**src/rtl/pwm_peripheral_if.sv**
```systemverilog
// Register-side and pin-side signals of the PWM peripheral.
// The register file drives through the master modport; pwm_peripheral uses the slave modport.
interface pwm_peripheral_if;
  logic [7:0]  en_reg_out_7_0;
  logic [7:0]  en_reg_out_15_8;
  logic [7:0]  en_reg_pwm_7_0;
  logic [7:0]  en_reg_pwm_15_8;
  logic [7:0]  pwm_duty_cycle;
  logic [15:0] out;
  logic        period_start;

  modport master (
    output en_reg_out_7_0, en_reg_out_15_8, en_reg_pwm_7_0, en_reg_pwm_15_8, pwm_duty_cycle,
    input  out, period_start
  );

  modport slave (
    input  en_reg_out_7_0, en_reg_out_15_8, en_reg_pwm_7_0, en_reg_pwm_15_8, pwm_duty_cycle,
    output out, period_start
  );
endinterface

```
**src/rtl/pwm_peripheral.sv**
```systemverilog
// 16-pin output driver: each pin is off, static high or driven by one shared PWM waveform.
// Define PWM_DUTY_SHADOW_EN to latch the duty value only at the period wrap.
module pwm_peripheral #(
  parameter int unsigned PRESCALE_DIV = 13
) (
  input  logic             clk,
  input  logic             rst_n,
  pwm_peripheral_if.slave  bus
);

  localparam int unsigned     PRE_W    = (PRESCALE_DIV > 1) ? $clog2(PRESCALE_DIV) : 1;
  localparam logic [PRE_W-1:0] PRE_LAST = PRE_W'(PRESCALE_DIV - 1);

  logic [PRE_W-1:0] pre_cnt;
  logic             tick;
  logic [7:0]       pwm_cnt;
  logic             wrap;
  logic [7:0]       duty_active;
  logic             pwm_level;
  logic [15:0]      en_out;
  logic [15:0]      en_pwm;
  logic [15:0]      out_next;
  logic [15:0]      out_q;
  logic             period_start_q;

  assign en_out = {bus.en_reg_out_15_8, bus.en_reg_out_7_0};
  assign en_pwm = {bus.en_reg_pwm_15_8, bus.en_reg_pwm_7_0};

  assign tick = (pre_cnt == PRE_LAST);
  assign wrap = tick && (pwm_cnt == 8'hFF);

  // NOTE: sequential state uses non-blocking assignments so every register
  // samples the pre-edge values of the others, independent of block order.
  always_ff @(posedge clk or negedge rst_n) begin
    if (!rst_n) begin
      pre_cnt <= '0;
    end else if (tick) begin
      pre_cnt <= '0;
    end else begin
      pre_cnt <= pre_cnt + PRE_W'(1);
    end
  end

  // Period counter wraps naturally modulo 256.
  always_ff @(posedge clk or negedge rst_n) begin
    if (!rst_n) begin
      pwm_cnt <= 8'd0;
    end else if (tick) begin
      pwm_cnt <= pwm_cnt + 8'd1;
    end
  end

  always_ff @(posedge clk or negedge rst_n) begin
    if (!rst_n) begin
      period_start_q <= 1'b0;
    end else begin
      period_start_q <= wrap;
    end
  end

`ifdef PWM_DUTY_SHADOW_EN
  logic [7:0] duty_shadow;

  // Loaded on the same wrap that raises period_start, so each period is whole.
  always_ff @(posedge clk or negedge rst_n) begin
    if (!rst_n) begin
      duty_shadow <= 8'h00;
    end else if (wrap) begin
      duty_shadow <= bus.pwm_duty_cycle;
    end
  end

  assign duty_active = duty_shadow;
`else
  assign duty_active = bus.pwm_duty_cycle;
`endif

  // NOTE: every always_comb output gets a value on every path (here a default
  // first), otherwise synthesis infers a latch.
  always_comb begin
    pwm_level = 1'b0;
    out_next  = 16'h0000;
    if (duty_active == 8'hFF) begin
      pwm_level = 1'b1;
    end else begin
      pwm_level = (pwm_cnt < duty_active);
    end
    out_next = en_out & (~en_pwm | {16{pwm_level}});
  end

  // Registering the pin drive keeps the outputs glitch-free.
  always_ff @(posedge clk or negedge rst_n) begin
    if (!rst_n) begin
      out_q <= 16'h0000;
    end else begin
      out_q <= out_next;
    end
  end

  assign bus.out          = out_q;
  assign bus.period_start = period_start_q;

endmodule

```
**src/flat_wrapper.sv**
```systemverilog
// flat-port wrapper written by rule: the top's interface ports become plain ports
module pwm_peripheral_flat 
#(
  parameter int unsigned PRESCALE_DIV = 13
)
  (clk, rst_n, bus_en_reg_out_7_0, bus_en_reg_out_15_8, bus_en_reg_pwm_7_0, bus_en_reg_pwm_15_8, bus_pwm_duty_cycle, bus_out, bus_period_start);
  pwm_peripheral_if bus_i ();
  input  logic clk;
  input  logic rst_n;
  input wire logic [$bits(bus_i.en_reg_out_7_0)-1:0] bus_en_reg_out_7_0;
  input wire logic [$bits(bus_i.en_reg_out_15_8)-1:0] bus_en_reg_out_15_8;
  input wire logic [$bits(bus_i.en_reg_pwm_7_0)-1:0] bus_en_reg_pwm_7_0;
  input wire logic [$bits(bus_i.en_reg_pwm_15_8)-1:0] bus_en_reg_pwm_15_8;
  input wire logic [$bits(bus_i.pwm_duty_cycle)-1:0] bus_pwm_duty_cycle;
  output wire logic [$bits(bus_i.out)-1:0] bus_out;
  output wire logic [$bits(bus_i.period_start)-1:0] bus_period_start;
  assign bus_i.en_reg_out_7_0 = bus_en_reg_out_7_0;
  assign bus_i.en_reg_out_15_8 = bus_en_reg_out_15_8;
  assign bus_i.en_reg_pwm_7_0 = bus_en_reg_pwm_7_0;
  assign bus_i.en_reg_pwm_15_8 = bus_en_reg_pwm_15_8;
  assign bus_i.pwm_duty_cycle = bus_pwm_duty_cycle;
  assign bus_out = bus_i.out;
  assign bus_period_start = bus_i.period_start;
  pwm_peripheral #(.PRESCALE_DIV(PRESCALE_DIV)) u_core (.clk(clk), .rst_n(rst_n), .bus(bus_i));
endmodule
```
**config.mk**
```make
export PLATFORM = asap7
export DESIGN_NAME = pwm_peripheral_flat
export DESIGN_NICKNAME = d
export VERILOG_FILES = /design/src/rtl/pwm_peripheral_if.sv /design/src/rtl/pwm_peripheral.sv /design/src/flat_wrapper.sv
export SDC_FILE = /design/constraint.sdc
export NUM_CORES = 1
export LEC_CHECK = 0
export BUFFER_PORTS_ARGS = -buffer_cell BUFx2_ASAP7_75t_R
export CORE_UTILIZATION = 56
export CORNER = BC
export CTS_CLUSTER_DIAMETER = 10
export DETAILED_ROUTE_END_ITERATION = 8
export GPL_ROUTABILITY_DRIVEN = 0
export HOLD_SLACK_MARGIN = 2.0
export PLACE_DENSITY = 0.87
export SLEW_MARGIN = 0
export SYNTH_ARGS = -nofsm -noshare
export SYNTH_HDL_FRONTEND = slang
export SYNTH_SLANG_ARGS = --single-unit
```
**constraint.sdc**
```tcl
# times in ps, capacitances in fF
create_clock -name clk -period 550 [get_ports clk]
set_input_delay 27.5 -clock clk [delete_from_list [all_inputs] [get_ports clk]]
set_output_delay 27.5 -clock clk [all_outputs]
set_load 0.5 [all_outputs]
```
==> results.yml, run 1 <==
routing:
  wl_um: 436
  drtPass1Iterations: 3
  via_count: 1809
  drc_errors: 0
  wl_per_cell_um: 1.43
  wl_m3_um: 198
  antenna_left: 0
  drt_iter0_drc: 50
  wl_m2_um: 143
  vias_per_cell: 5.95
  wl_m4_um: 57
setup_path:
  rr_worst_depth: 4
  r2r-start: "u_core.pre_cnt[0]$_DFF_PN0_"
  path_common_cell: "OR5x1"
  required_ps: 573
  critPathMaxStageDelay_ps: 62
  crit_type: "flop to flop"
  end_kind: "flop"
  r2r_end: "u_core.pwm_cnt[6]$_DFFE_PN0P_"
  crit_arrival_ps: 224
  path_cells: "INVx3, OR5x1, OR5x1, XOR2x2"
  crit_fanout: 6
  critPathLaunchType: "flop"
  r2r_slack_ps: 349
  crit_slowest_cell: "DFFASRHQNx1"
synthesis:
  synth_flop_cell: "DFFASRHQNx1"
  ys_seq_area_frac: 0.464
  ys_async_sr_fraction: 1.00
  synth_area_um2: 23.7
  ys_ff_latch: 29
  ys_types: 30
  synthCells: 169
  syn_avg_cell_area_um2: 0.140
  yosys_warnings: 1
clock_network:
  htree_levels: 2
  tritoncts: "built"
  cts_made_buffers: 5
  cts-root-buf: "BUFx2"
  cts-resized-gates: 0
  clockBufferDepth: 2
  cts_num_sinks: 29
  cts_setup_buffers: 0
  cts.reportedPaths.clkPinSlew_ps: 20
  ctsHoldBuffers: 0
  clk_latency_ps: 36
power_and_ir_drop:
  p_clk_frac: 0.348
  net-switching-power_mw: 0.0380
  pwr-share-seq: 0.456
  p_sw_frac: 0.274
  cellLeakagePower_nw: 15.4
  pwr-share-comb: 0.196
  power.density_cell_area_mw_per_mm2: 4520
  irDropWorstVdd_v: 0.00145
  p_int_mw: 0.101
sta:
  setup_violations: 0
  tns_ps: 0
  hold_viol: 0
  rsz0062_at_grt: "no"
  fin_crit_sh: 0.366
  tightest_slew_ps: 92.2
  period_needed_ps: 201
  finalClockSkew_ps: 3.05
  fmax_ghz: 4.97
  slew_viol_final: 0
  slew_headroom: 0.712
die:
  row_count: 23
  num_io_pins: 59
  die_x_um: 8.50
  coreArea_um2: 39.9
  die_y_um: 8.50
  initial_core_util: 0.594
  dieArea_um2: 72.3
layout:
  layout-area-overhead-vs-synth_pct: 29.6
  layout_common_cells: "BUFx2 (64), INVx1 (35), DFFASRHQNx1 (29), TIEHIx1 (29), AND3x1 (18)"
  final_common_cell: "BUFx2"
  multi_input_area_um2: 10.7
  final_nets: 300
  drive_gt1_frac: 0.450
  antennaDiodeCount: 0
  fin_area_um2: 30.7
  final_cells: 304
  fillCellCount: 210
  regArea_um2: 11.0
grt:
  grt_overflow: 0
  grt_pass1_wl_um: 707
  grt_max_degree: 30
  grtUsageTotal: 0.0809
  grt_pass1_vias: 1701
placement:
  portBuffers: 58
  hpwl_um: 340
  placed_cell_area_um2: 30.1
  dp_cells: 297
job:
  maxCapViolations: 0
min_path:
  hold_path_class: "input port to async pin"
outcome:
  status: "finished, final reports clean"
[power groups by stage]
stage / sequential, mW / combinational, mW / clock, mW
2_1_floorplan: 0.0649 / 0.0138 / 0
3_3_place_gp: 0.0650 / 0.0270 / 0
3_5_place_dp: 0.0650 / 0.0273 / 0
4_1_cts: 0.0633 / 0.0274 / 0.0490
5_1_grt: 0.0633 / 0.0286 / 0.0513
6_report: 0.0633 / 0.0272 / 0.0483
[sequential cells by signal (all words and copies together) (netlist names)]
name / cells
u_core.bus.period_start: 1
u_core.pre_cnt: 4
u_core.pwm_cnt: 8
u_core.bus.out: 16
[layer usage]
metal / up-vias / part of all wire / global-route usage
M1: 710 / - / -
M2: 933 / 0.33 / 0.167
M3: 127 / 0.45 / 0.147
M4: 39 / 0.13 / 0.0399
M5: 0 / 0.083 / 0.0500
M6: 0 / 0 / 0
M7: - / 0 / 0
[critical path, delay by kind of cell, from the launching register on]
kind	cells	cell delay, ps
flops	1	62
buf+inv	1	13
xor+xnor	1	27
simple gates	2	85
[synth_stat cells (3+ instances only)]
master,count,area [um2]
AND2x2,5,0.437
AND3x1,18,1.57
AO21x1,8,0.700
AO21x2,10,1.02
DFFASRHQNx1,29,11.0
INVx1,35,1.53
OA21x2,16,1.63
OAI21x1,4,0.467
OR2x2,3,0.262
OR3x1,5,0.437
OR4x1,3,0.306
OR5x1,4,0.467
XNOR2x2,3,0.481
XOR2x2,7,1.12
[through the flow]
| stage | setup slack, ps | power, mW | util | hold slack [ps] |
|---|---|---|---|---|
| floorplan | 358 | 0.0788 | - | 10.6 |
| global placement | 355 | 0.0920 | 0.754 | 44.9 |
| detailed placement | 353 | 0.0923 | 0.754 | 45.5 |
| CTS | 349 | 0.140 | 0.769 | 4.35 |
| global route | 346 | 0.143 | 0.769 | 3.98 |
| finish | 349 | 0.139 | 0.769 | 3.04 |
[final cells by class]
| cell class | instances | share of cell area |
|---|---|---|
| clock buffer | 7 | 0.0199 |
| multi-input combinational | 99 | 0.347 |
| sequential | 29 | 0.358 |
| tie | 29 | 0.0413 |
| tap | 46 | 0.0437 |
| timing repair buffer | 58 | 0.138 |
| inverter | 36 | 0.0522 |
[how the worst max path moves through the flow]
stage                                 from                             to  slack [ps]  depth (start not counted)
2_1_floorplan  u_core.pre_cnt[0]$_DFF_PN0_  u_core.pwm_cnt[6]$_DFFE_PN0P_         358                          4
6_report       u_core.pre_cnt[0]$_DFF_PN0_  u_core.pwm_cnt[6]$_DFFE_PN0P_         349                          4
3_5_place_dp   u_core.pre_cnt[0]$_DFF_PN0_  u_core.pwm_cnt[6]$_DFFE_PN0P_         353                          4
4_1_cts        u_core.pre_cnt[0]$_DFF_PN0_  u_core.pwm_cnt[6]$_DFFE_PN0P_         349                          4
5_1_grt        u_core.pre_cnt[0]$_DFF_PN0_  u_core.pwm_cnt[6]$_DFFE_PN0P_         346                          4
3_3_place_gp   u_core.pre_cnt[0]$_DFF_PN0_  u_core.pwm_cnt[6]$_DFFE_PN0P_         355                          4
[logic make-up after synthesis]
| family | Yosys count | share of synthesized area |
|---|---|---|
| AO/OA/AOI/OAI | 43 | 0.194 |
| XOR/XNOR | 11 | 0.0751 |
| adder cells (fa/ha/maj) | 1 | 0.00554 |
| buffers and inverters | 40 | 0.0843 |
| flip-flops | 29 | 0.464 |
| other | 1 | 0.00185 |
| AND/OR/NAND/NOR | 44 | 0.175 |
No activity file was read; power rests on OpenSTA's default activity.
==> run 2, diff against run 1 <==
--- a/config.mk
+++ b/config.mk
@@ -6,13 +6,13 @@
 export NUM_CORES = 1
 export LEC_CHECK = 0
 export BUFFER_PORTS_ARGS = -buffer_cell BUFx2_ASAP7_75t_R
-export CORE_UTILIZATION = 56
+export CORE_UTILIZATION = 52
 export CORNER = BC
 export CTS_CLUSTER_DIAMETER = 10
 export DETAILED_ROUTE_END_ITERATION = 8
 export GPL_ROUTABILITY_DRIVEN = 0
 export HOLD_SLACK_MARGIN = 2.0
-export PLACE_DENSITY = 0.87
+export PLACE_DENSITY = 0.81
 export SLEW_MARGIN = 0
 export SYNTH_ARGS = -nofsm -noshare
 export SYNTH_HDL_FRONTEND = slang
==> constraint.sdc (replaced) <==
# times in ps, capacitances in fF
create_clock -name clk -period 200 [get_ports clk]
set_input_delay 10 -clock clk [delete_from_list [all_inputs] [get_ports clk]]
set_output_delay 10 -clock clk [all_outputs]
set_load 0.5 [all_outputs]
==> run 2 against run 1 <==
  * Register-to-register slack got worse by 330 ps
  * Worst hold slack improved by 0.35 ps
  * Core utilization grew 0.17 points
  * Critical path depth unchanged
  * Non-clock buffer count increased by 36
  * Sequential cell count is the same
  * Wire length rose by 16%
  * Critical path type unchanged
  * Count of clock-buffer cells in the layout did not move
  * Global-route usage is 0.084 points higher
  * Combinational power grew to 3.3 times the previous value
==> results.yml, run 2 (synthesized netlist as in run 1, its figures left out) <==
outcome:
  status: "finished, final reports clean"
die:
  coreArea_um2: 43.4
  die_y_um: 8.75
  num_io_pins: 59
  row_count: 24
  dieArea_um2: 76.6
  initial_core_util: 0.546
  die_x_um: 8.75
clock_network:
  clockBufferDepth: 2
  cts.reportedPaths.clkPinSlew_ps: 18
  cts_num_sinks: 29
  cts-resized-gates: 0
  htree_levels: 2
  cts_setup_buffers: 0
  tritoncts: "built"
  clk_latency_ps: 36
  cts_made_buffers: 5
  cts-root-buf: "BUFx2"
power_and_ir_drop:
  irDropWorstVdd_v: 0.00335
  pwr-share-comb: 0.225
  p_sw_frac: 0.275
  power.density_cell_area_mw_per_mm2: 11800
  net-switching-power_mw: 0.109
  pwr-share-seq: 0.440
  cellLeakagePower_nw: 17.5
  p_clk_frac: 0.335
  p_int_mw: 0.287
grt:
  grt_pass1_vias: 1845
  grt_overflow: 0
  grtUsageTotal: 0.0817
  grt_pass1_wl_um: 790
  grt_max_degree: 30
placement:
  hpwl_um: 362
  pre_cts_ws_ps: 23.3
  portBuffers: 58
  placed_cell_area_um2: 30.6
routing:
  drc_errors: 0
  wl_m3_um: 252
  wl_per_cell_um: 1.47
  drt_iter0_drc: 22
  wl_m4_um: 48
  antenna_left: 0
  vias_per_cell: 5.80
  wl_m2_um: 166
  wl_um: 504
  drtPass1Iterations: 2
  via_count: 1985
sta:
  tightest_slew_ps: 89.1
  fin_crit_sh: 0.910
  setup_violations: 0
  slew_viol_final: 0
  slew_headroom: 0.722
  tns_ps: 0
  holdWs_ps: 3.40
  finalClockSkew_ps: 2.70
  period_needed_ps: 182
  hold_viol: 0
  fmax_ghz: 5.49
  setup_ws_ps: 18.0
  rsz0062_at_grt: "no"
job:
  maxCapViolations: 0
layout:
  drive_gt1_frac: 0.517
  antennaDiodeCount: 0
  final_nets: 336
  layout_common_cells: "BUFx2 (95), INVx1 (35), DFFASRHQNx1 (29), TIEHIx1 (29), AND3x1 (18)"
  fillCellCount: 231
  layout-area-overhead-vs-synth_pct: 41.2
  multi_input_area_um2: 10.7
  regArea_um2: 11.0
  fin_area_um2: 33.5
  final_util: 0.771
  final_common_cell: "BUFx2"
  largest_reg_flops: 16
setup_path:
  crit_type: "flop to flop"
  critPathLaunchType: "flop"
  crit_fanout: 16
  crit_arrival_ps: 213
  path_cells: "XNOR2x1, OR5x1, AO211x2, AO21x2"
  end_kind: "flop"
  required_ps: 231
  crit_slowest_cell: "DFFASRHQNx1"
  critPathMaxStageDelay_ps: 60
min_path:
  hold_path_class: "input port to flop"
-- run 2: critical path, delay by kind of cell (launching register included) --
kind	cells	cell delay (ps)
AND/OR/NAND/NOR	1	34
flip-flops	1	60
XOR/XNOR	1	23
AO/OA/AOI/OAI	2	58
-- run 2: timing repair --
item / in CTS / in global routing
hold buffers: 18 / 13
setup endpoints to repair: 0 / 0
endpoints found under the hold margin: 45 / 13
-- run 2: final timing paths --
kind                                          startpoint                             to  slack, ps  depth (start not counted)
min in group asynchronous                          rst_n    u_core.bus.out[7]$_DFF_PN0_         10                          3
max reg2reg                u_core.pwm_cnt[6]$_DFFE_PN0P_    u_core.bus.out[6]$_DFF_PN0_         18                          4
max                        u_core.pwm_cnt[6]$_DFFE_PN0P_    u_core.bus.out[6]$_DFF_PN0_         18                          4
max in group asynchronous                          rst_n  u_core.pwm_cnt[6]$_DFFE_PN0P_        172                          3
min reg2reg                  u_core.pre_cnt[1]$_DFF_PN0_    u_core.pre_cnt[3]$_DFF_PN0_         55                          2
min                                bus_en_reg_pwm_7_0[0]    u_core.bus.out[0]$_DFF_PN0_          3                          4
-- run 2: layer usage --
layer,share of wire,vias up,GRT usage
M5,0.075,0,0.0477
M2,0.33,1029,0.160
M1,-,781,-
M6,0,0,0
M7,0,-,0
M4,0.095,41,0.0327
M3,0.50,134,0.163
-- run 2: stage by stage --
stage	std cells	power (mW)
global placement	304	0.254
CTS	329	0.390
detailed placement	304	0.254
global route	342	0.409
floorplan	197	0.217
finish	342	0.396
-- run 2: power by group through the flow --
| stage | Sequential (mW) | Combinational (mW) | Clock, mW |
|---|---|---|---|
| floorplan | 0.178 | 0.0381 | 0 |
| global placement | 0.179 | 0.0748 | 0 |
| detailed placement | 0.179 | 0.0754 | 0 |
| CTS | 0.174 | 0.0832 | 0.133 |
| global route | 0.174 | 0.0934 | 0.141 |
| finish | 0.174 | 0.0892 | 0.133 |
-- run 2: final cells by class --
type,count,share of cell area
well taps,48,0.0418
tie cells,29,0.0379
repair buffers,94,0.207
clock buffers,7,0.0183
inverters,36,0.0479
flip-flops and latches,29,0.329
multi-input cells,99,0.319
==> run 3, diff against run 2 <==
--- a/config.mk
+++ b/config.mk
@@ -6,13 +6,15 @@
 export NUM_CORES = 1
 export LEC_CHECK = 0
 export BUFFER_PORTS_ARGS = -buffer_cell BUFx2_ASAP7_75t_R
-export CORE_UTILIZATION = 52
+export CELL_PAD_IN_SITES_DETAIL_PLACEMENT = 0
+export CELL_PAD_IN_SITES_GLOBAL_PLACEMENT = 1
+export CORE_UTILIZATION = 40
 export CORNER = BC
 export CTS_CLUSTER_DIAMETER = 10
 export DETAILED_ROUTE_END_ITERATION = 8
 export GPL_ROUTABILITY_DRIVEN = 0
 export HOLD_SLACK_MARGIN = 2.0
-export PLACE_DENSITY = 0.81
+export PLACE_DENSITY_LB_ADDON = 0.1
 export SLEW_MARGIN = 0
 export SYNTH_ARGS = -nofsm -noshare
 export SYNTH_HDL_FRONTEND = slang
==> run 3 against run 2 <==
  * Via count fell by 0.25%
  * Non-clock buffer count increased by 3
  * Critical path depth increased by 1
  * Sequential cell count stayed put
  * Cell count rose by 3.5%
  * Register-to-register slack worse by 8 ps
  * Worst hold slack worse by 0.44 ps
  * Wire length down 0.79%
  * Core utilization decreased by 18 points
  * Clock power rose by 41%
  * Fmax fell by 4.3%
  * Critical path type unchanged
  * Largest cell class unchanged
  * Highest routed layer unchanged
==> results.yml, run 3 (synthesized netlist as in run 1, its figures left out) <==
clock_network:
  htree_levels: 2
  cts_made_buffers: 5
  cts.reportedPaths.clkPinSlew_ps: 20
  cts_setup_buffers: 0
  tritoncts: "built"
  clockBufferDepth: 2
  cts_num_sinks: 29
  cts-resized-gates: 0
  clk_latency_ps: 36
  cts-root-buf: "BUFx2"
setup_path:
  crit_type: "flop to flop"
  crit_fanout: 16
  critPathLaunchType: "flop"
  critPathMaxStageDelay_ps: 60
  rr_worst_depth: 5
  required_ps: 234
  crit_arrival_ps: 224
  path_cells: "XNOR2x1, OR5x1, AO211x2, AO21x1, BUFx2"
  crit_slowest_cell: "DFFASRHQNx1"
  end_kind: "flop"
  cp.depth: 5
  path_delay_family: "flip-flops"
  crit_buf_inv: 1
die:
  die_x_um: 9.70
  die_y_um: 9.70
  num_io_pins: 59
  coreArea_um2: 58.0
  initial_core_util: 0.409
  row_count: 28
  dieArea_um2: 94.0
layout:
  drive_gt1_frac: 0.523
  final_common_cell: "BUFx2"
  largest_reg_flops: 16
  fin_area_um2: 34.3
  antennaDiodeCount: 0
  layout-area-overhead-vs-synth_pct: 44.6
  final_nets: 339
  layout_common_cells: "BUFx2 (96), INVx1 (35), DFFASRHQNx1 (29), TIEHIx1 (29), AND3x1 (18)"
placement:
  placed_cell_area_um2: 30.9
  portBuffers: 58
  hpwl_um: 362
sta:
  rsz0062_at_grt: "no"
  setup_violations: 0
  period_needed_ps: 190
  fmax_ghz: 5.26
  finalClockSkew_ps: 2.96
  tns_ps: 0
  slew_headroom: 0.684
  hold_viol: 0
  fin_crit_sh: 0.951
  tightest_slew_ps: 101
  slew_viol_final: 0
grt:
  grtUsageTotal: 0.0669
  grt_pass1_wl_um: 817
  grt_max_degree: 30
  grt_overflow: 0
  grt_pass1_vias: 1886
routing:
  antenna_left: 0
  wl_per_cell_um: 1.41
  wl_m3_um: 229
  drt_iter0_drc: 24
  wl_m4_um: 48
  drtPass1Iterations: 2
  wl_m2_um: 191
  via_count: 1980
  drc_errors: 0
  wl_um: 500
  vias_per_cell: 5.59
power_and_ir_drop:
  power.density_cell_area_mw_per_mm2: 13200
  cellLeakagePower_nw: 18.1
  p_total_mw: 0.451
  irDropWorstVdd_v: 0.00301
min_path:
  hold_path_class: "input port to flop"
  min_delay_path_depth: 4
outcome:
  status: "finished, final reports clean"
job:
  maxCapViolations: 0
-- run 3: cell types whose count changed in the layout (fill, tap and decap cells not counted) --
| cell | change |
|---|---|
| BUFx2 | +1 |
| BUFx12 | +1 |
| BUFx8 | +1 |
| BUFx3 | +1 |
-- run 3: stage by stage --
| stage | utilization | setup slack (ps) | hold WS, ps | std cells |
|---|---|---|---|---|
| after detailed placement | 0.533 | 21.6 | 28.6 | 313 |
| after global routing | 0.591 | 4.48 | 2.15 | 354 |
| after floorplan | - | 8.07 | -6.90 | 197 |
| final | 0.591 | 9.75 | 2.95 | 354 |
| after CTS | 0.586 | 9.58 | 2.02 | 350 |
| after global placement | 0.533 | 22.9 | 29.0 | 313 |
-- run 3: final timing paths --
check | slack, ps | from | end
setup / recovery | 10 | u_core.pwm_cnt[6]$_DFFE_PN0P_ | u_core.bus.out[1]$_DFF_PN0_
hold / removal | 3 | bus_en_reg_pwm_15_8[6] | u_core.bus.out[14]$_DFF_PN0_
setup reg to reg | 10 | u_core.pwm_cnt[6]$_DFFE_PN0P_ | u_core.bus.out[1]$_DFF_PN0_
hold reg to reg | 55 | u_core.pwm_cnt[7]$_DFFE_PN0P_ | u_core.bus.period_start$_DFF_PN0_
max in group asynchronous | 167 | rst_n | u_core.bus.out[5]$_DFF_PN0_
min in group asynchronous | 5 | rst_n | u_core.bus.out[9]$_DFF_PN0_
-- run 3: tightest hold or removal path, cell delays in order --
cell	delay, ps
BUFx2	10
INVx1	4
OA21x2	15
AO21x2	13
-- run 3: area by class of cell --
| cell class | count | area, um2 |
|---|---|---|
| tap | 56 | 1.63 |
| sequential | 29 | 11.0 |
| clock buffer | 8 | 0.948 |
| tie | 29 | 1.27 |
| timing repair buffer | 97 | 7.16 |
| multi-input combinational | 99 | 10.7 |
| fill | 326 | 23.7 |
| inverter | 36 | 1.60 |
-- run 3: power by group --
part	internal, mW	switching [mW]
Combinational	0.0545	0.0352
Clock	0.112	0.0758
Sequential	0.171	0.00246
Total	0.338	0.113
-- run 3: timing repair --
action / in CTS / in global routing
endpoints found under the setup margin: 0 / 0
hold buffers: 29 / 4
hold endpoints to repair: 45 / 4
-- run 3: metal layers --
layer	part of all wire	GRT usage
M2	0.38	0.135
M3	0.46	0.130
M4	0.096	0.0312
M5	0.060	0.0334
M6	0	0
M7	0	0
